This design was run with modified .lib files in place of the original ASAP7 PDK's. Gate delays, capacitances and power were changed (see the excerpt below), so these are not the results of the original ASAP7. The PDK's .lef, .gds and wire RC files are unchanged.

`src/rtl/slice_subtractor_seq.sv`:
```
// slice_subtractor_seq: a - b - b_in, SLICE bits per clock with a registered borrow; SUB_SIGNED_FLAGS_EN adds ovf/neg
module slice_subtractor_seq #(
  parameter int WIDTH = 32,
  parameter int SLICE = 16
) (
  input  logic             clk,
  input  logic             rst,
  input  logic             in_valid,
  output logic             in_ready,
  input  logic [WIDTH-1:0] a,
  input  logic [WIDTH-1:0] b,
  input  logic             b_in,
  output logic             out_valid,
  input  logic             out_ready,
  output logic [WIDTH-1:0] diff,
  output logic             b_out,
`ifdef SUB_SIGNED_FLAGS_EN
  output logic             ovf,
  output logic             neg,
`endif
  output logic             zero
);
  localparam int NSLICE = WIDTH / SLICE;
  localparam int IW = NSLICE > 1 ? $clog2(NSLICE) : 1;
  localparam logic [IW-1:0] LAST = IW'(NSLICE - 1);
  typedef enum logic [1:0] {IDLE, RUN, DONE} state_t;
  state_t state, state_n;
  logic [WIDTH-1:0] a_r, b_r;
  logic [IW-1:0] idx;
  logic [SLICE-1:0] d_k;
  logic borrow, carry, last, acc;
  int lo;
  assign in_ready = state == IDLE;
  assign out_valid = state == DONE;
  always_ff @(posedge clk)
    state <= rst ? IDLE : state_n;
  always_comb begin
    state_n = state == IDLE ? (in_valid ? RUN : IDLE) :
              state == RUN  ? (last ? DONE : RUN) :
              (out_ready ? IDLE : DONE);
    last = idx == LAST;
    lo = int'(idx) * SLICE;
    {carry, d_k} = {1'b0, a_r[lo +: SLICE]} + {1'b0, ~b_r[lo +: SLICE]} + {{SLICE{1'b0}}, ~borrow};
    acc = idx == '0 ? 1'b1 : zero;
  end
  // borrow-out of a slice is the inverted carry of a + ~b + ~borrow
  always_ff @(posedge clk) begin
    if (rst) begin
      a_r <= '0;
      b_r <= '0;
      borrow <= 1'b0;
      idx <= '0;
      diff <= '0;
      b_out <= 1'b0;
      zero <= 1'b0;
`ifdef SUB_SIGNED_FLAGS_EN
      ovf <= 1'b0;
      neg <= 1'b0;
`endif
    end else if (state == IDLE && in_valid) begin
      a_r <= a;
      b_r <= b;
      borrow <= b_in;
      idx <= '0;
    end else if (state == RUN) begin
      diff[lo +: SLICE] <= d_k;
      borrow <= ~carry;
      zero <= acc & ~|d_k;
      idx <= idx + 1'b1;
      if (last) begin
        b_out <= ~carry;
`ifdef SUB_SIGNED_FLAGS_EN
        ovf <= (a_r[WIDTH-1] != b_r[WIDTH-1]) & (d_k[SLICE-1] != a_r[WIDTH-1]);
        neg <= d_k[SLICE-1];
`endif
      end
    end
  end
endmodule

```
`config.mk`:
```
export PLATFORM = asap7
export DESIGN_NAME = slice_subtractor_seq
export DESIGN_NICKNAME = d
export VERILOG_FILES = /design/src/rtl/slice_subtractor_seq.sv
export SDC_FILE = /design/constraint.sdc
export NUM_CORES = 1
export LEC_CHECK = 0
export BUFFER_PORTS_ARGS = -buffer_cell BUFx4_ASAP7_75t_R
export CELL_PAD_IN_SITES_DETAIL_PLACEMENT = 1
export CELL_PAD_IN_SITES_GLOBAL_PLACEMENT = 1
export CORE_MARGIN = 1
export CORE_UTILIZATION = 50
export CORNER = TC
export CTS_BUF_LIST = BUFx4_ASAP7_75t_R BUFx8_ASAP7_75t_R
export DETAILED_ROUTE_END_ITERATION = 8
export PLACE_DENSITY_LB_ADDON = 0.12
export SETUP_SLACK_MARGIN = 20.0
export SKIP_LAST_GASP = 1
export SYNTH_ARGS = -nofsm -noshare
export SYNTH_HDL_FRONTEND = slang
export SYNTH_SLANG_ARGS = --single-unit
export TC_NLDM_LIB_FILES = /design/modified/asap7sc7p5t_AO_RVT_TT_nldm_211120.lib /design/modified/asap7sc7p5t_INVBUF_RVT_TT_nldm_220122.lib /design/modified/asap7sc7p5t_OA_RVT_TT_nldm_211120.lib /design/modified/asap7sc7p5t_SIMPLE_RVT_TT_nldm_211120.lib /design/modified/asap7sc7p5t_SEQ_RVT_TT_nldm_220123.lib
```
`constraint.sdc`:
```
# times in ps, capacitances in fF
create_clock -name clk -period 670 [get_ports clk]
set_input_delay 134 -clock clk [delete_from_list [all_inputs] [get_ports clk]]
set_output_delay 134 -clock clk [all_outputs]
set_load 2 [all_outputs]
```
`asap7_excerpts/config.mk`:
```
# Excerpt of asap7/config.mk
# The design's config.mk overrides what is set with ?=.
export DONT_USE_CELLS          = *x1p*_ASAP7* *xp*_ASAP7*
export DONT_USE_CELLS          += SDF* ICG*
export IO_PLACER_H             ?= M4
export IO_PLACER_V             ?= M5
export PLACE_DENSITY ?= 0.60
export MIN_ROUTING_LAYER       ?= M2
export MIN_CLK_ROUTING_LAYER   ?= M4
export MAX_ROUTING_LAYER       ?= M7
```
`asap7_excerpts/tech.lef`:
```
# Excerpt of asap7/lef/asap7_tech_1x_201209.lef
LAYER M2
  TYPE ROUTING ;
  DIRECTION HORIZONTAL ;
  WIDTH 0.018 ;
  PITCH 0.045 0.036 ;
END M2
LAYER M3
  TYPE ROUTING ;
  DIRECTION VERTICAL ;
  PITCH 0.036 ;
  WIDTH 0.018 ;
END M3
LAYER M4
  TYPE ROUTING ;
  DIRECTION HORIZONTAL ;
  PITCH 0.048 ;
  WIDTH 0.024 ;
END M4
LAYER M5
  TYPE ROUTING ;
  DIRECTION VERTICAL ;
  PITCH 0.048 ;
  WIDTH 0.024 ;
END M5
LAYER M6
  TYPE ROUTING ;
  DIRECTION HORIZONTAL ;
  PITCH 0.064 ;
  WIDTH 0.032 ;
END M6
LAYER M7
  TYPE ROUTING ;
  DIRECTION VERTICAL ;
  PITCH 0.064 ;
  WIDTH 0.032 ;
  TYPE ROUTING ;
  DIRECTION VERTICAL ;
END M7
# Excerpt of asap7/lef/asap7sc7p5t_28_R_1x_220121a.lef
SITE asap7sc7p5t
  CLASS CORE ;
  SIZE 0.054 BY 0.270 ;
END asap7sc7p5t
```
`asap7_excerpts/setRC.tcl`:
```
# Excerpt of asap7/setRC.tcl
# kohm/um and fF/um, for estimates until the routed wires are extracted.
set_layer_rc -layer M2 -resistance 4.62311E-02 -capacitance 1.84542E-01
set_layer_rc -layer M3 -resistance 3.63251E-02 -capacitance 1.53955E-01
set_layer_rc -layer M4 -resistance 2.03083E-02 -capacitance 1.89434E-01
set_layer_rc -layer M5 -resistance 1.93005E-02 -capacitance 1.71593E-01
set_layer_rc -layer M6 -resistance 1.18619E-02 -capacitance 1.76146E-01
set_layer_rc -layer M7 -resistance 1.25311E-02 -capacitance 1.47030E-01
set_wire_rc -signal -resistance 3.23151E-02 -capacitance 1.73323E-01
set_wire_rc -clock -resistance 5.13971E-02 -capacitance 1.44549E-01
```
`asap7_excerpts/modified/cells.lib`:
```
/* modified .lib (not the original values) */
/* An excerpt, not the whole library; the values are the modified ones that the flow read. Cells:
   for some kinds of gate, the type with the most total area after synthesis (run 1). Some cells of
   the worst setup path after synthesis (run 1) are included. Delay tables are given for some arcs
   of that path, cut to the rows and columns near its slews and loads. Where several tables fit an
   arc's edges, the slowest sets its delay; tables that set no delay on this path are left out.
   Further tables are examples, with their first few index points only. Units and nominal
   conditions, the same in each file, are given once. Other cells, attributes and tables are
   omitted. */
/* /design/modified/asap7sc7p5t_AO_RVT_TT_nldm_211120.lib (modified) */
library (asap7sc7p5t_AO_RVT_TT_nldm_211120) {
  delay_model : table_lookup;
  capacitive_load_unit (1,ff);
  leakage_power_unit : "1pW";
  time_unit : "1ps";
  voltage_unit : "1V";
  nom_voltage : 0.7;
  lu_table_template (delay_template_7x7_x1) {
    variable_1 : input_net_transition;
    variable_2 : total_output_net_capacitance;
  }
  cell (AO21x1_ASAP7_75t_R) {
    area : 0.08748;
    leakage_power () {
      value : 110.413;
    }
    pin (Y) {
      direction : output;
      function : "(A1 * A2) + (B)";
    }
    pin (A1) {
      direction : input;
      capacitance : 0.511543;
      rise_capacitance : 0.511543;
      fall_capacitance : 0.503681;
    }
    pin (A2) {
      direction : input;
      capacitance : 0.524418;
      rise_capacitance : 0.524418;
      fall_capacitance : 0.524041;
    }
    pin (B) {
      direction : input;
      capacitance : 0.525078;
      rise_capacitance : 0.519349;
      fall_capacitance : 0.525078;
    }
  }
  cell (AOI221x1_ASAP7_75t_R) {
    area : 0.20412;
    pin (Y) {
      direction : output;
      function : "(!A1 * !B1 * !C) + (!A1 * !B2 * !C) + (!A2 * !B1 * !C) + (!A2 * !B2 * !C)";
      timing () {
        related_pin : "C";
        timing_sense : negative_unate;
        timing_type : combinational;
        when : "(A1 * !A2 * B1 * !B2)";
        cell_fall (delay_template_7x7_x1) {
          index_1 ("10, 20, 40");
          index_2 ("0.72, 1.44, 2.88");
          values ( \
            "6.31924, 8.42913, 12.3595", \
            "8.10189, 10.2257, 14.1995", \
            "10.7227, 13.5482, 18.0097" \
          );
        }
      }
    }
    pin (A1) {
      direction : input;
      capacitance : 0.811695;
      rise_capacitance : 0.796324;
      fall_capacitance : 0.811695;
    }
    pin (A2) {
      direction : input;
      capacitance : 0.768625;
      rise_capacitance : 0.760644;
      fall_capacitance : 0.768625;
    }
    pin (B1) {
      direction : input;
      capacitance : 0.811403;
      rise_capacitance : 0.799957;
      fall_capacitance : 0.811403;
    }
    pin (B2) {
      direction : input;
      capacitance : 0.773817;
      rise_capacitance : 0.768108;
      fall_capacitance : 0.773817;
    }
    pin (C) {
      direction : input;
      capacitance : 0.799714;
      rise_capacitance : 0.799714;
      fall_capacitance : 0.799037;
    }
  }
}
/* /design/modified/asap7sc7p5t_INVBUF_RVT_TT_nldm_220122.lib (modified) */
library (asap7sc7p5t_INVBUF_RVT_TT_nldm_211120) {
  lu_table_template (delay_template_7x7_x1) {
    variable_1 : input_net_transition;
    variable_2 : total_output_net_capacitance;
  }
  cell (BUFx2_ASAP7_75t_R) {
    area : 0.0729;
    leakage_power () {
      value : 140.519;
    }
    pin (Y) {
      direction : output;
      function : "A";
    }
    pin (A) {
      direction : input;
      capacitance : 0.705248;
      rise_capacitance : 0.705248;
      fall_capacitance : 0.705184;
    }
  }
  cell (BUFx6f_ASAP7_75t_R) {
    area : 0.1458;
    pin (Y) {
      direction : output;
      function : "A";
      timing () {
        related_pin : "A";
        timing_sense : positive_unate;
        timing_type : combinational;
        cell_fall (delay_template_7x7_x1) {
          index_1 ("10, 20, 40");
          index_2 ("2.88, 5.76, 11.52, 23.04");
          values ( \
            "9.37347, 10.5662, 12.5629, 16.1253", \
            "11.268, 12.4438, 14.4408, 17.9947", \
            "14.4551, 15.6892, 17.7555, 21.3386" \
          );
        }
      }
    }
    pin (A) {
      direction : input;
      capacitance : 1.58779;
      rise_capacitance : 1.58623;
      fall_capacitance : 1.58779;
    }
  }
  cell (INVx1_ASAP7_75t_R) {
    area : 0.04374;
    leakage_power () {
      value : 77.7614;
    }
    pin (Y) {
      direction : output;
      function : "!A";
      timing () {
        related_pin : "A";
        timing_sense : negative_unate;
        timing_type : combinational;
        cell_rise (delay_template_7x7_x1) {
          index_1 ("5, 10");
          index_2 ("0.72, 1.44");
          values ( \
            "6.28551, 8.95554", \
            "7.91642, 10.5705" \
          );
        }
      }
    }
    pin (A) {
      direction : input;
      capacitance : 0.626127;
      rise_capacitance : 0.626127;
      fall_capacitance : 0.625843;
    }
  }
}
/* /design/modified/asap7sc7p5t_OA_RVT_TT_nldm_211120.lib (modified) */
library (asap7sc7p5t_OA_RVT_TT_nldm_211120) {
  lu_table_template (delay_template_7x7_x1) {
    variable_1 : input_net_transition;
    variable_2 : total_output_net_capacitance;
  }
  power_lut_template (power_template_7x7_x1) {
    variable_1 : input_transition_time;
    variable_2 : total_output_net_capacitance;
  }
  cell (OA211x2_ASAP7_75t_R) {
    area : 0.11664;
    leakage_power () {
      value : 201.226;
    }
    pin (Y) {
      direction : output;
      function : "(A1 * B * C) + (A2 * B * C)";
      timing () {
        related_pin : "A1";
        timing_sense : positive_unate;
        timing_type : combinational;
        cell_rise (delay_template_7x7_x1) {
          index_1 ("5, 10");
          index_2 ("1.44, 2.88, 5.76");
          values ( \
            "16.932, 19.6266, 24.1256", \
            "17.8389, 20.5369, 25.0305" \
          );
        }
      }
      internal_power () {
        related_pin : "C";
        when : "(!A1 * A2 * B)";
        rise_power (power_template_7x7_x1) {
          index_1 ("5, 10, 20");
          index_2 ("1.44, 2.88, 5.76");
          values ( \
            "0.140487, 0.145102, 0.150998", \
            "0.139016, 0.143734, 0.150035", \
            "0.137968, 0.142324, 0.148247" \
          );
        }
      }
    }
    pin (A1) {
      direction : input;
      capacitance : 0.502735;
      rise_capacitance : 0.497617;
      fall_capacitance : 0.502735;
    }
    pin (A2) {
      direction : input;
      capacitance : 0.532415;
      rise_capacitance : 0.532151;
      fall_capacitance : 0.532415;
    }
    pin (B) {
      direction : input;
      capacitance : 0.405626;
      rise_capacitance : 0.405626;
      fall_capacitance : 0.399175;
    }
    pin (C) {
      direction : input;
      capacitance : 0.416588;
      rise_capacitance : 0.416588;
      fall_capacitance : 0.407732;
    }
  }
}
/* /design/modified/asap7sc7p5t_SIMPLE_RVT_TT_nldm_211120.lib (modified) */
library (asap7sc7p5t_SIMPLE_RVT_TT_nldm_211120) {
  lu_table_template (delay_template_7x7_x1) {
    variable_1 : input_net_transition;
    variable_2 : total_output_net_capacitance;
  }
  power_lut_template (power_template_7x7_x1) {
    variable_1 : input_transition_time;
    variable_2 : total_output_net_capacitance;
  }
  cell (AND2x2_ASAP7_75t_R) {
    area : 0.08748;
    leakage_power () {
      value : 146.79;
    }
    pin (Y) {
      direction : output;
      function : "(A * B)";
    }
    pin (A) {
      direction : input;
      capacitance : 0.45916;
      rise_capacitance : 0.45916;
      fall_capacitance : 0.446598;
    }
    pin (B) {
      direction : input;
      capacitance : 0.500006;
      rise_capacitance : 0.499724;
      fall_capacitance : 0.500006;
    }
  }
  cell (AND5x1_ASAP7_75t_R) {
    area : 0.11664;
    pin (Y) {
      direction : output;
      function : "(A * B * C * D * E)";
      timing () {
        related_pin : "E";
        timing_sense : positive_unate;
        timing_type : combinational;
        cell_rise (delay_template_7x7_x1) {
          index_1 ("10, 20");
          index_2 ("5.76, 11.52");
          values ( \
            "57.3037, 79.1984", \
            "58.7838, 80.6713" \
          );
        }
      }
    }
    pin (A) {
      direction : input;
      capacitance : 0.489681;
      rise_capacitance : 0.487866;
      fall_capacitance : 0.489681;
    }
    pin (B) {
      direction : input;
      capacitance : 0.444279;
      rise_capacitance : 0.444279;
      fall_capacitance : 0.434131;
    }
    pin (C) {
      direction : input;
      capacitance : 0.443397;
      rise_capacitance : 0.443397;
      fall_capacitance : 0.432142;
    }
    pin (D) {
      direction : input;
      capacitance : 0.444764;
      rise_capacitance : 0.444764;
      fall_capacitance : 0.432504;
    }
    pin (E) {
      direction : input;
      capacitance : 0.479773;
      rise_capacitance : 0.479773;
      fall_capacitance : 0.466559;
    }
  }
  cell (FAx1_ASAP7_75t_R) {
    area : 0.20412;
    leakage_power () {
      value : 337.381;
    }
    pin (CON) {
      direction : output;
      function : "(!A * !B) + (!A * !CI) + (!B * !CI)";
      timing () {
        related_pin : "CI";
        timing_sense : negative_unate;
        timing_type : combinational;
        when : "(!A * B)";
        cell_rise (delay_template_7x7_x1) {
          index_1 ("5, 10, 20");
          index_2 ("1.44, 2.88");
          values ( \
            "13.8845, 20.3945", \
            "14.7502, 21.2656", \
            "16.5202, 23.0267" \
          );
        }
      }
    }
    pin (SN) {
      direction : output;
      function : "(A * B * !CI) + (A * !B * CI) + (!A * B * CI) + (!A * !B * !CI)";
    }
    pin (A) {
      direction : input;
      capacitance : 1.84523;
      rise_capacitance : 1.84152;
      fall_capacitance : 1.84523;
    }
    pin (B) {
      direction : input;
      capacitance : 2.01668;
      rise_capacitance : 2.01582;
      fall_capacitance : 2.01668;
    }
    pin (CI) {
      direction : input;
      capacitance : 1.5094;
      rise_capacitance : 1.50722;
      fall_capacitance : 1.5094;
    }
  }
  cell (NAND2x1_ASAP7_75t_R) {
    area : 0.08748;
    leakage_power () {
      value : 93.9726;
    }
    pin (Y) {
      direction : output;
      function : "(!A) + (!B)";
      timing () {
        related_pin : "A";
        timing_sense : negative_unate;
        timing_type : combinational;
        cell_rise (delay_template_7x7_x1) {
          index_1 ("5, 10, 20");
          index_2 ("0.72, 1.44");
          values ( \
            "5.08478, 6.53724", \
            "5.92532, 7.42546", \
            "7.71784, 9.18971" \
          );
        }
      }
      internal_power () {
        related_pin : "B";
        rise_power (power_template_7x7_x1) {
          index_1 ("5, 10, 20");
          index_2 ("0.72, 1.44, 2.88");
          values ( \
            "0.118276, 0.122981, 0.126792", \
            "0.113623, 0.117309, 0.121573", \
            "0.10902, 0.111825, 0.116073" \
          );
        }
      }
    }
    pin (A) {
      direction : input;
      capacitance : 1.41596;
      rise_capacitance : 1.41596;
      fall_capacitance : 1.36418;
    }
    pin (B) {
      direction : input;
      capacitance : 1.41617;
      rise_capacitance : 1.41405;
      fall_capacitance : 1.41617;
    }
  }
  cell (NOR3x1_ASAP7_75t_R) {
    area : 0.16038;
    leakage_power () {
      value : 151.771;
    }
    pin (Y) {
      direction : output;
      function : "(!A * !B * !C)";
      timing () {
        related_pin : "A";
        timing_sense : negative_unate;
        timing_type : combinational;
        cell_rise (delay_template_7x7_x1) {
          index_1 ("5, 10, 20");
          index_2 ("0.72, 1.44, 2.88");
          values ( \
            "4.58167, 6.07555, 8.97735", \
            "5.25505, 6.79035, 9.6706", \
            "6.45345, 8.21905, 11.1116" \
          );
        }
      }
    }
    pin (A) {
      direction : input;
      capacitance : 1.57901;
      rise_capacitance : 1.57901;
      fall_capacitance : 1.57531;
    }
    pin (B) {
      direction : input;
      capacitance : 1.53385;
      rise_capacitance : 1.47236;
      fall_capacitance : 1.53385;
    }
    pin (C) {
      direction : input;
      capacitance : 1.48224;
      rise_capacitance : 1.41426;
      fall_capacitance : 1.48224;
    }
  }
  cell (OR2x2_ASAP7_75t_R) {
    area : 0.08748;
    leakage_power () {
      value : 241.799;
    }
    pin (Y) {
      direction : output;
      function : "(A) + (B)";
    }
    pin (A) {
      direction : input;
      capacitance : 0.623262;
      rise_capacitance : 0.609413;
      fall_capacitance : 0.623262;
    }
    pin (B) {
      direction : input;
      capacitance : 0.64054;
      rise_capacitance : 0.64054;
      fall_capacitance : 0.639058;
    }
  }
  cell (OR5x1_ASAP7_75t_R) {
    area : 0.11664;
    pin (Y) {
      direction : output;
      function : "(A) + (B) + (C) + (D) + (E)";
      timing () {
        related_pin : "A";
        timing_sense : positive_unate;
        timing_type : combinational;
        cell_fall (delay_template_7x7_x1) {
          index_1 ("10, 20");
          index_2 ("0.72, 1.44, 2.88");
          values ( \
            "24.8128, 27.8071, 32.6051", \
            "26.1797, 29.1782, 33.9697" \
          );
        }
      }
    }
    pin (A) {
      direction : input;
      capacitance : 0.635493;
      rise_capacitance : 0.635493;
      fall_capacitance : 0.633815;
    }
    pin (B) {
      direction : input;
      capacitance : 0.57769;
      rise_capacitance : 0.563532;
      fall_capacitance : 0.57769;
    }
    pin (C) {
      direction : input;
      capacitance : 0.575647;
      rise_capacitance : 0.561083;
      fall_capacitance : 0.575647;
    }
    pin (D) {
      direction : input;
      capacitance : 0.576422;
      rise_capacitance : 0.56216;
      fall_capacitance : 0.576422;
    }
    pin (E) {
      direction : input;
      capacitance : 0.622311;
      rise_capacitance : 0.607016;
      fall_capacitance : 0.622311;
    }
  }
  cell (XNOR2x2_ASAP7_75t_R) {
    area : 0.16038;
    leakage_power () {
      value : 416.305;
    }
    pin (Y) {
      direction : output;
      function : "(A * B) + (!A * !B)";
      timing () {
        related_pin : "A";
        timing_sense : negative_unate;
        timing_type : combinational;
        when : "!B";
        cell_rise (delay_template_7x7_x1) {
          index_1 ("10, 20, 40");
          index_2 ("2.88, 5.76");
          values ( \
            "16.7926, 19.8029", \
            "18.0577, 21.0636", \
            "20.1104, 23.1192" \
          );
        }
      }
    }
    pin (A) {
      direction : input;
      capacitance : 1.31308;
      rise_capacitance : 1.30733;
      fall_capacitance : 1.31308;
    }
    pin (B) {
      direction : input;
      capacitance : 1.26947;
      rise_capacitance : 1.26947;
      fall_capacitance : 1.12829;
    }
  }
}
/* /design/modified/asap7sc7p5t_SEQ_RVT_TT_nldm_220123.lib (modified) */
library (asap7sc7p5t_SEQ_RVT_TT_nldm_220123) {
  lu_table_template (delay_template_7x7) {
    variable_1 : input_net_transition;
    variable_2 : total_output_net_capacitance;
  }
  power_lut_template (passive_power_template_7x1) {
    variable_1 : input_transition_time;
  }
  cell (DFFHQNx1_ASAP7_75t_R) {
    area : 0.2916;
    leakage_power () {
      value : 317.037;
    }
    pin (QN) {
      direction : output;
      function : "IQN";
      timing () {
        related_pin : "CLK";
        timing_sense : non_unate;
        timing_type : rising_edge;
        cell_fall (delay_template_7x7) {
          index_1 ("5, 10");
          index_2 ("0.72, 1.44, 2.88");
          values ( \
            "25.876, 28.8586, 33.5986", \
            "26.8671, 29.8489, 34.5894" \
          );
        }
      }
    }
    pin (CLK) {
      direction : input;
      capacitance : 0.455747;
      rise_capacitance : 0.455488;
      fall_capacitance : 0.455747;
      internal_power () {
        when : "(!D * !QN)";
        fall_power (passive_power_template_7x1) {
          index_1 ("5, 10");
          values ( \
            "0.309872, 0.308019" \
          );
        }
      }
    }
    pin (D) {
      direction : input;
      capacitance : 0.536469;
      rise_capacitance : 0.536469;
      fall_capacitance : 0.533478;
    }
    ff (IQN,IQNN) {
      clocked_on : "CLK";
      next_state : "!D";
    }
  }
}
```
# results with the modified .lib
---- Cells and area after synthesis (run 1), for the excerpt's cell types ----
cells by type
  cell type         count  area (sq um)
  DFFHQNx1          102    29.743
  OA211x2           110    12.830
  NAND2x1           108    9.448
  XNOR2x2           31     4.972
  OR2x2             40     3.499
  INVx1             79     3.455
  BUFx2             39     2.843
  AO21x1            25     2.187
  AND2x2            23     2.012
  NOR3x1            3      0.481
  AOI221x1          2      0.408
  FAx1              2      0.408
  BUFx6f            2      0.292
  AND5x1            2      0.233
  OR5x1             1      0.117
  other types (28)  131    15.644
  all cells         700    88.574

---- Slew, load and delay along the worst setup path after synthesis (run 1) ----
Ideal clock, no wire load.
launch
  path kind ............................... register to register
  clock arrival at the launching flip-flop .. 0.0 ps
arcs
  cell type  timing arc  transitions  slew at the input (ps)  load capacitance (fF)  cell delay (ps)  arrival at the output (ps)
  DFFHQNx1   CLK->QN     rise->fall   0.0                     2.79                   32.3             32.3
  BUFx6f     A->Y        fall->fall   19.6                    7.89                   13.1             45.4
  BUFx3      A->Y        fall->fall   7.3                     9.76                   14.9             60.3
  BUFx2      A->Y        fall->fall   13.9                    5.81                   15.9             76.1
  BUFx2      A->Y        fall->fall   12.6                    7.13                   16.8             93.0
  AND2x2     A->Y        fall->fall   14.9                    0.53                   20.0             113.0
  AO21x1     B->Y        fall->fall   6.6                     1.51                   13.2             126.2
  FAx1       CI->CON     fall->rise   8.1                     2.82                   20.6             146.8
  AOI221x1   C->Y        rise->fall   38.7                    0.63                   10.2             157.1
  OR5x1      A->Y        fall->fall   12.3                    1.01                   26.3             183.4
  AND2x2     B->Y        fall->fall   12.1                    1.82                   20.7             204.1
  XNOR2x2    A->Y        fall->rise   10.4                    3.35                   17.3             221.5
  AND4x1     B->Y        rise->rise   10.3                    0.89                   28.0             249.5
  AND5x2     E->Y        rise->rise   15.0                    0.48                   36.9             286.4
  AND5x1     E->Y        rise->rise   11.9                    0.51                   37.6             324.1
  AO21x2     A1->Y       rise->rise   13.9                    0.54                   10.8             334.9
end of the path
  arrival time ............................ 334.9 ps
  required time ........................... 664.2 ps
  path slack .............................. 329.4 ps

# results with the modified .lib
==> impl_metrics.tcl, run 1 <==
set metrics [dict create \
    run_status "complete, no violations" \
    cts_tree "done" \
    n_antenna_cell 0 \
    cp_max_fo 39 \
    reg2reg_from "idx" \
    critical_path.reg2reg.endpoint "zero" \
    grt_pass1_wl_um 2880 \
    ys.warnings.count 1 \
    drv_cap 0 \
    power.share.sequential 0.306 \
    sequential_cell_area_um2 29.7 \
    yosysUniqueCellTypes 43 \
    worst_setup_hold_path_clk_slew_ps 16 \
    asyncSetResetFlopFracSynth 0 \
    setup_violations 0 \
    crit_required_ps 699 \
    m3_routed_wirelength_um 836 \
    timing.setup.tns_ps 0 \
    cts_resized 0 \
    worst_setup_path_startpoint "idx" \
    route.layer.m2.wl_um 737 \
    p_leak_nw 109 \
    timing.critical_path.from_type "register" \
    holdCritPathClass "reg -> reg" \
    fin_worst_skew_ps 3.58 \
    synth-main-ff-cell "DFFHQNx1" \
    hold_path_depth 1 \
    power.switching_fraction 0.481 \
    avgViaCountPerCell 7.20 \
    cts.htree.levels 3 \
    gr-usage-all-layers 0.0945 \
    grt_pass1_vias 6182 \
    place.port_buffers 104 \
    rows 48 \
    share_of_post_route_cells_with_drive_strength_above_1 0.481 \
    ys_seq_elements 102 \
    synth_nets 771 \
    post_drt_wl_per_cell_um 2.05 \
    p_sw_w 0.000199 \
    initial_core_util 0.517 \
    floorplan.die.height_um 15.3 \
    hold_start "b_out" \
    power-per-cell-area_mw_per_mm2 4120 \
    num-fill-cells 1248 \
    final_net_count 844 \
    end_kind "register" \
    post_synth_main_area_contributors "DFFHQNx1 (34%), OA211x2 (14%), NAND2x1 (11%)" \
    route.m4.wl_um 143 \
    netlist_instances 700 \
    final-max-slew-violation-count 0 \
    mappedNetlistArea_um2 88.6 \
    internal_portion_of_total_power_w 0.000214 \
    final-instance-count-excl-fill 874 \
    placed_cells 858 \
    pre_cts_slack_ps 301 \
    vdd_ir_drop_max_v 0.00125 \
    worst_slew_margin_rel 0.303 \
    length_of_the_first_detailed_routing_pass_in_iterations 4 \
    synth_top_area_share 0.336 \
    multiInputGateArea_um2 51.7 \
    cts_sinks 102 \
    growth_of_design_area_from_synthesis_to_finish_pct 13.3 \
    setup.worst_path.class "reg -> reg" \
    timing_limited_maximum_frequency_mhz 2660 \
    die_x_um 15.3 \
    layout_setup_ws_ps 294 \
    drt.antenna.violating_nets 0 \
    vias 6294 \
    grt_max_degree 102 \
    grt_remaining_overflow 0 \
    fin_total_pwr_w 0.000413 \
    p_comb_frac 0.499 \
    number_of_clock_buffers_inserted_by_tritoncts 9 \
    postSynthAreaPerCell_um2 0.127 \
    highest_signal_layer_in_the_routed_design "M5" \
    io_pins 105 \
    dp.final_hpwl_um 1380 \
    final.period_utilization 0.561 \
    power_share_of_the_clock_group 0.195 \
    finalCriticalPeriod_ps 376 \
    yosysSeqAreaShare 0.336 \
    unrepaired_setup_endpoints_after_global_routing "no" \
    synth_largest_area_cell "DFFHQNx1" \
    post_route_hold_slack_ps 32.0 \
    total_wirelength_um 1790 \
    reg2reg_setup_slack_ps 294 \
    critPathArrivalTime_ps 404 \
    initial_drc_count 150 \
    report.final.hold_viol_count 0 \
    fp.coreArea_um2 171 \
    hold_end "b_out" \
    drcViolationCount 0 \
    global_placement_routability_congestion 0.556 \
    die-area_um2 234 \
    post_cts_hold_buffer_count 0 \
    post_cts_setup_inserts 0 \
    tightest_slew_ps 223 \
    cts.path.max_buffers 2 \
    clk-insertion-delay-late_ps 36 \
    clock_tree.root_cell "BUFx4" \
    ff2ff_path_depth 9 \
]
power by group through the flow:
stage	clock, W	sequential (W)	combinational, W
global placement	0	0.000129	0.000204
detailed placement	0	0.000129	0.000207
finish	0.0000808	0.000126	0.000206
floorplan	0	0.000127	0.000177
CTS	0.0000817	0.000127	0.000207
global route	0.0000868	0.000127	0.000217
cell usage after synthesis, types with 2 or more instances:
master,count
OA211x2,110
NAND2x1,108
DFFHQNx1,102
INVx1,79
OR2x2,40
BUFx2,39
XNOR2x2,31
AO21x1,25
AND2x2,23
OA21x2,21
OR3x1,21
AND3x1,16
AOI22x1,9
XOR2x2,8
AND4x1,6
AO22x1,5
BUFx3,5
NOR2x1,5
AO211x2,4
AO221x1,4
AOI211x1,4
MAJx2,3
NAND3x1,3
NOR3x1,3
AND5x1,2
AOI21x1,2
AOI221x1,2
BUFx6f,2
FAx1,2
OA31x2,2
OR4x1,2
sequential cells by signal (all words and copies together), names as in the netlist:
register	flops
a_r	32
b_r	32
diff	32
state	2
b_out	1
borrow	1
idx	1
zero	1
critical path: stages (launching register included):
cell	delay, ps
DFFHQNx1	34
INVx2	63
AO21x1	24
FAx1	51
OA21x2	20
AND4x1	28
AND4x1	32
AND5x2	38
AND5x1	38
AO21x2	11
worst max-delay path by stage:
stage	end	slack, ps
finish	zero	294
global route	zero	298
CTS	zero	307
detailed placement	zero	301
global placement	zero	306
floorplan	zero	329
per-layer routing:
metal	global-route usage	up-vias
M1	-	2536
M2	0.218	3428
M3	0.183	273
M4	0.0289	57
M5	0.0335	0
M6	0	0
M7	0	-
per-stage QoR:
stage	util	instance area (um2)
CTS	0.585	100
floorplan	-	88.6
detailed placement	0.576	98.8
global route	0.585	100
global placement	0.576	98.8
finish	0.585	100
layout make-up:
class                      count  area share
timing repair buffer         108       0.109
clock buffer                  11      0.0112
multi-input combinational    472       0.516
tap                           96      0.0279
sequential                   102       0.297
clock inverter                 5     0.00407
inverter                      80      0.0352
cell families (layout without fill, tap and decap cells):
family	count (synthesis)	count (layout)	synth area share
and+or+nand+nor	235	235	0.243
xor gates and xnor gates	40	40	0.0726
AOI/OAI and AO/OA	192	192	0.260
buffers and inverters	126	204	0.0800
adders and majority gates	5	5	0.00905
DFF	102	102	0.336
cell usage in the layout (no fill, tap or decap), drive strengths merged:
cell type,instances
BUF,119
OA211,110
NAND2,108
DFFHQN,102
INV,85
OR2,40
XNOR2,32
AO21,26
AND2,24
OR3,22
OA21,21
AND3,17
AOI22,9
XOR2,8
AND4,7
NOR2,5
AO22,5
AO221,4
AO211,4
AOI211,4
MAJ,3
NOR3,3
NAND3,3
AND5,3
AOI21,2
AOI221,2
OA31,2
OR4,2
FA,2
OR5,1
AO31,1
OAI21,1
AO32,1
(Power assumes the default switching activity.)
==> run 2, diff against run 1 <==
--- a/config.mk
+++ b/config.mk
@@ -9,7 +9,7 @@
 export CELL_PAD_IN_SITES_DETAIL_PLACEMENT = 1
 export CELL_PAD_IN_SITES_GLOBAL_PLACEMENT = 1
 export CORE_MARGIN = 1
-export CORE_UTILIZATION = 50
+export CORE_UTILIZATION = 46
 export CORNER = TC
 export CTS_BUF_LIST = BUFx4_ASAP7_75t_R BUFx8_ASAP7_75t_R
 export DETAILED_ROUTE_END_ITERATION = 8
==> constraint.sdc (replaced) <==
# times in ps, capacitances in fF
create_clock -name clk -period 380 [get_ports clk]
set_input_delay 76 -clock clk [delete_from_list [all_inputs] [get_ports clk]]
set_output_delay 76 -clock clk [all_outputs]
set_load 2 [all_outputs]
# results with the modified .lib
==> run 2 against run 1 <==
  * Die area rose by 7.5%
  * Highest routed layer unchanged
  * Power up 76%
  * Via count fell by 0.17%
  * Maximum frequency up 17%
  * First-iteration DRC count rose by 31%
  * Worst setup slack got worse by 230 ps
  * Critical path depth is 2 higher
  * Hold slack worse by 1.1 ps
  * Wire length up 2.5%
  * Largest cell class unchanged
  * Sequential cell count unchanged
  * Clock skew about the same
==> impl_metrics.tcl, run 2 (same netlist as run 1, synthesis figures left out) <==
set metrics [dict create \
    run_status "complete, no violations" \
    hold_start "b_out" \
    cts.htree.levels 3 \
    reg2reg_setup_slack_ps 60 \
    final.period_utilization 0.842 \
    dp.final_hpwl_um 1390 \
    unrepaired_setup_endpoints_after_global_routing "no" \
    setup_violations 0 \
    share_of_post_route_cells_with_drive_strength_above_1 0.483 \
    timing_limited_maximum_frequency_mhz 3130 \
    p_leak_nw 110 \
    power-per-cell-area_mw_per_mm2 7220 \
    timing.critical_path.from_type "register" \
    post_drt_wl_per_cell_um 2.07 \
    end_kind "register" \
    vdd_ir_drop_max_v 0.00243 \
    sequential_cell_area_um2 29.7 \
    vias 6283 \
    growth_of_design_area_from_synthesis_to_finish_pct 13.9 \
    cts_tree "done" \
    length_of_the_first_detailed_routing_pass_in_iterations 4 \
    critPathArrivalTime_ps 348 \
    initial_core_util 0.465 \
    initial_drc_count 196 \
    number_of_clock_buffers_inserted_by_tritoncts 9 \
    multiInputGateArea_um2 51.7 \
    io_pins 105 \
    n_antenna_cell 0 \
    fp.coreArea_um2 190 \
    worst_setup_hold_path_clk_slew_ps 17 \
    fin_worst_skew_ps 3.57 \
    final-max-slew-violation-count 0 \
    power.share.sequential 0.305 \
    global_placement_routability_congestion 0.559 \
    cp_max_fo 29 \
    post_cts_hold_buffer_count 0 \
    drt.antenna.violating_nets 0 \
    worst_setup_endpoint "zero" \
    p_sw_w 0.000352 \
    post_route_hold_slack_ps 30.9 \
    cts_sinks 102 \
    rows 51 \
    critical_path.reg2reg.endpoint "zero" \
    drv_cap 0 \
    final_net_count 848 \
    internal_portion_of_total_power_w 0.000376 \
    grt_remaining_overflow 0 \
    num-fill-cells 1324 \
    reg2reg_from "idx" \
    avgViaCountPerCell 7.11 \
    floorplan.die.height_um 15.9 \
    worst_slew_margin_rel 0.537 \
    gr-usage-all-layers 0.0906 \
    power_share_of_the_clock_group 0.195 \
    cts.path.max_buffers 2 \
    p_comb_frac 0.500 \
    layout_commonest_cell "BUFx4" \
    cts_resized 0 \
    holdCritPathClass "reg -> reg" \
    report.final.hold_viol_count 0 \
    grt_pass1_vias 6054 \
    place.port_buffers 104 \
    die_x_um 15.9 \
    finalCriticalPeriod_ps 320 \
    drcViolationCount 0 \
    ff2ff_path_depth 11 \
    worst_setup_path_startpoint "idx" \
    crit_required_ps 408 \
    clock_tree.root_cell "BUFx4" \
    die-area_um2 252 \
    clk-insertion-delay-late_ps 37 \
    power.switching_fraction 0.484 \
    total_wirelength_um 1830 \
    setup.worst_path.class "reg -> reg" \
    most-common-layout-cells "BUFx4 (114), OA211x2 (110), NAND2x1 (108), DFFHQNx1 (102), INVx1 (79)" \
    timing.setup.tns_ps 0 \
    tightest_slew_ps 148 \
    grt_pass1_wl_um 2950 \
    reg.largest.list "a_r: 32 flops, b_r: 32 flops, diff: 32 flops" \
    grt_max_degree 101 \
    post_cts_setup_inserts 0 \
]
==> run 2: power groups by stage <==
stage | Combinational (W) | Clock, W | Sequential, W
final | 0.000364 | 0.000142 | 0.000222
after global routing | 0.000386 | 0.000154 | 0.000224
after CTS | 0.000367 | 0.000144 | 0.000223
after detailed placement | 0.000366 | 0 | 0.000228
after global placement | 0.000361 | 0 | 0.000228
after floorplan | 0.000312 | 0 | 0.000224
==> run 2: layer usage <==
metal | track usage | part of all wire | wire length (um)
M7 | 0 | 0 | 0
M6 | 0 | 0 | 0
M5 | 0.0280 | 0.035 | 64
M4 | 0.0230 | 0.066 | 121
M3 | 0.172 | 0.46 | 844
M2 | 0.220 | 0.44 | 803
==> run 2: layout make-up <==
type / instances / area share
clock buffers: 10 / 0.0101
repair buffers: 112 / 0.113
flip-flops and latches: 102 / 0.295
inverters: 80 / 0.0350
well taps: 102 / 0.0295
clock inverters: 6 / 0.00448
multi-input cells: 472 / 0.513
==> run 2: critical path: stages, from the launching register on <==
cell and delay (ps):
DFFHQNx1 32, BUFx6f 14, AND2x2 26, AO21x1 13
FAx1 21, FAx1 40, INVx1 13, AND4x1 27
AND4x1 31, AND5x2 38, AND5x1 38, AO21x2 11
==> run 2: worst min-delay path by stage <==
stage | end | slack (ps) | cells past startpoint
after floorplan | b_out | 29 | 1
after global placement | b_out | 31 | 1
after detailed placement | b_out | 31 | 1
after CTS | b_out | 31 | 1
after global routing | b_out | 32 | 1
final | b_out | 31 | 1
==> run 2: per-stage QoR <==
step	setup WS [ps]	std cells	util	total power, W	area, um2
floorplan	39.4	700	-	0.000536	88.6
global placement	68.9	868	0.522	0.000589	99.4
detailed placement	66.4	868	0.522	0.000594	99.4
CTS	62.5	884	0.530	0.000733	101
global route	51.1	884	0.530	0.000764	101
finish	60.1	884	0.530	0.000728	101
==> run 3, diff against run 2 <==
--- a/config.mk
+++ b/config.mk
@@ -5,6 +5,7 @@
 export SDC_FILE = /design/constraint.sdc
 export NUM_CORES = 1
 export LEC_CHECK = 0
+export ABC_AREA = 1
 export BUFFER_PORTS_ARGS = -buffer_cell BUFx4_ASAP7_75t_R
 export CELL_PAD_IN_SITES_DETAIL_PLACEMENT = 1
 export CELL_PAD_IN_SITES_GLOBAL_PLACEMENT = 1
==> constraint.sdc (replaced) <==
# times in ps, capacitances in fF
create_clock -name clk -period 310 [get_ports clk]
set_input_delay 62 -clock clk [delete_from_list [all_inputs] [get_ports clk]]
set_output_delay 62 -clock clk [all_outputs]
set_load 2 [all_outputs]
# results with the modified .lib
==> run 3 against run 2 <==
  * Synthesized area fell by 6.3%
  * Synthesized cell count fell by 5.1%
  * Via count fell by 11%
  * Maximum frequency rose by 29%
  * Worst setup slack improved by 2.0 ps
  * Clock skew fell by 0.62 ps
  * Final area fell by 5.2%
  * Global-route usage fell by 0.23 points
  * Final cell count fell by 3.5%
  * Critical path depth rose by 2
  * Hold slack improved by 3.4 ps
  * Critical path type unchanged
  * Largest cell class unchanged
  * Largest power group unchanged
==> impl_metrics.tcl, run 3 <==
set metrics [dict create \
    run_status "complete, no violations" \
    cts_tree "done" \
    critPathArrivalTime_ps 275 \
    timing.critical_path.from_type "register" \
    final-instance-count-excl-fill 853 \
    p_comb_frac 0.494 \
    power.share.sequential 0.301 \
    timing_limited_maximum_frequency_mhz 4030 \
    worst_slew_margin_rel 0.399 \
    drcViolationCount 0 \
    post_drt_wl_per_cell_um 1.93 \
    reg2reg_from "idx" \
    grt_remaining_overflow 0 \
    io_pins 105 \
    cp_slowest_stage_delay_ps 56 \
    mappedNetlistArea_um2 83.0 \
    end_kind "register" \
    power-per-cell-area_mw_per_mm2 8950 \
    clock_tree.root_cell "BUFx4" \
    fin_worst_skew_ps 2.94 \
    initial_drc_count 146 \
    p_sw_w 0.000433 \
    timing.setup.tns_ps 0 \
    worst_setup_path_startpoint "idx" \
    placed_cells 837 \
    rows 49 \
    holdCritPathClass "reg -> reg" \
    timing.critical_path.cells "BUFx6f > NOR2x1 > AOI21x1 > XNOR2x2 > NOR2x1 > NAND2x1 > INVx1 > AOI211x1 > NOR2x1 > NAND2x1 > NOR2x1 > NAND3x1 > AOI21x1" \
    vias 5582 \
    ys_seq_elements 102 \
    grt_pass1_vias 5650 \
    yosys-top-cells-count "OA21x2 (141), DFFHQNx1 (102), INVx1 (96), AOI21x1 (92), NOR2x1 (73)" \
    grt_pass1_wl_um 2750 \
    setup_violations 0 \
    power_share_of_the_clock_group 0.205 \
    drv_cap 0 \
    final_net_count 821 \
    worst_path_dominant_cell_family "simple AND/OR/NAND/NOR gates" \
    vdd_ir_drop_max_v 0.00292 \
    report.final.hold_viol_count 0 \
    dp.final_hpwl_um 1310 \
    synth_largest_area_cell "DFFHQNx1" \
    p_leak_nw 106 \
    most-common-layout-cells "OA21x2 (141), BUFx4 (115), DFFHQNx1 (101), INVx1 (95), AOI21x1 (92)" \
    postSynthAreaPerCell_um2 0.125 \
    critical_path.n_buffers_inverters 2 \
    yosysSeqAreaShare 0.358 \
    internal_portion_of_total_power_w 0.000423 \
    critical_path_most_common_cell "NOR2x1" \
    power.switching_fraction 0.506 \
    post_cts_setup_inserts 0 \
    cts_sinks 102 \
    post_cts_hold_buffer_count 0 \
    number_of_clock_buffers_inserted_by_tritoncts 9 \
    length_of_the_first_detailed_routing_pass_in_iterations 2 \
    share_of_post_route_cells_with_drive_strength_above_1 0.404 \
    reg.largest.list "a_r: 32 flops, b_r: 32 flops, diff: 32 flops" \
    gr-usage-all-layers 0.0883 \
    die-area_um2 238 \
    cts.path.max_buffers 2 \
    grt_max_degree 92 \
    clk-insertion-delay-late_ps 36 \
    yosysUniqueCellTypes 28 \
    synth_nets 735 \
    initial_core_util 0.468 \
    netlist_instances 664 \
    synth.most_common_cell "OA21x2" \
    floorplan.die.height_um 15.4 \
    worst_setup_hold_path_clk_slew_ps 17 \
    post_synth_main_area_contributors "DFFHQNx1 (36%), OA21x2 (17%), AOI21x1 (13%)" \
    layout_commonest_cell "OA21x2" \
    n_antenna_cell 0 \
    synth-main-ff-cell "DFFHQNx1" \
    fp.coreArea_um2 177 \
    finalCriticalPeriod_ps 248 \
    synth_top_area_share 0.358 \
    crit_required_ps 337 \
    num-fill-cells 1272 \
    hold_start "diff[12]" \
    unrepaired_setup_endpoints_after_global_routing "no" \
    total_wirelength_um 1650 \
    place.port_buffers 104 \
    cp_slowest_cell "DFFHQNx2" \
    cts_resized 0 \
    growth_of_design_area_from_synthesis_to_finish_pct 15.3 \
    drt.antenna.violating_nets 0 \
    global_placement_routability_congestion 0.546 \
    cp_max_fo 53 \
    cts.htree.levels 3 \
    setup.worst_path.class "reg -> reg" \
    final.period_utilization 0.800 \
    final-max-slew-violation-count 0 \
    ys.warnings.count 1 \
    asyncSetResetFlopFracSynth 0 \
    tightest_slew_ps 192 \
    avgViaCountPerCell 6.54 \
    die_x_um 15.4 \
]
-- run 3: kinds of logic after synthesis --
family                   after synthesis  share of synthesized area
flip-flops                           102                      0.358
XOR/XNOR                              29                     0.0575
buffers and inverters                137                     0.0937
AO/OA/AOI/OAI                        274                      0.353
AND/OR/NAND/NOR                      119                      0.131
adder cells (fa/ha/maj)                3                    0.00650
-- run 3: worst paths after layout --
kind,endpoint,slack (ps),depth (start not counted)
max,zero,62,13
max reg2reg,zero,62,13
min reg2reg,diff[12],34,2
min,diff[12],34,2
-- run 3: metal layers --
layer	wire length [um]	share of wire	global-route usage
M7	0	0	0
M6	0	0	0
M5	58	0.035	0.0283
M4	102	0.062	0.0259
M3	767	0.47	0.168
M2	718	0.44	0.209
-- run 3: per-stage QoR --
stage	hold slack [ps]	power, W	utilization	setup slack [ps]	instance area, um2
3_3_place_gp	34.3	0.000686	0.530	73.8	93.9
2_1_floorplan	32.9	0.000625	-	53.1	83.0
4_1_cts	34.3	0.000865	0.540	65.2	95.7
6_report	34.2	0.000856	0.540	62.1	95.7
3_5_place_dp	34.2	0.000691	0.530	68.7	93.9
5_1_grt	36.0	0.000898	0.540	52.4	95.7
-- run 3: worst reg2reg max path, stage delays in order (launching register included) --
cell and delay [ps]:
DFFHQNx2 56, BUFx6f 30, NOR2x1 34, AOI21x1 14, XNOR2x2 25, NOR2x1 13
NAND2x1 8, INVx1 14, AOI211x1 13, NOR2x1 10, NAND2x1 6, NOR2x1 7
NAND3x1 6, AOI21x1 6
-- run 3: area by class of cell --
cell class / count / area [um2] / share of cell area
Multi-Input combinational cell: 425 / 45.5 / 0.475
Sequential cell: 102 / 29.8 / 0.311
Timing Repair Buffer: 111 / 11.3 / 0.119
Inverter: 101 / 4.52 / 0.0472
Tap cell: 98 / 2.86 / 0.0299
Clock buffer: 11 / 1.12 / 0.0117
Clock inverter: 5 / 0.598 / 0.00625
-- run 3: power by group through the flow --
stage	sequential (W)	combinational (W)	clock, W
CTS	0.000258	0.000428	0.000179
floorplan	0.000261	0.000364	0
global route	0.000259	0.000449	0.000189
finish	0.000258	0.000423	0.000175
global placement	0.000264	0.000422	0
detailed placement	0.000265	0.000427	0
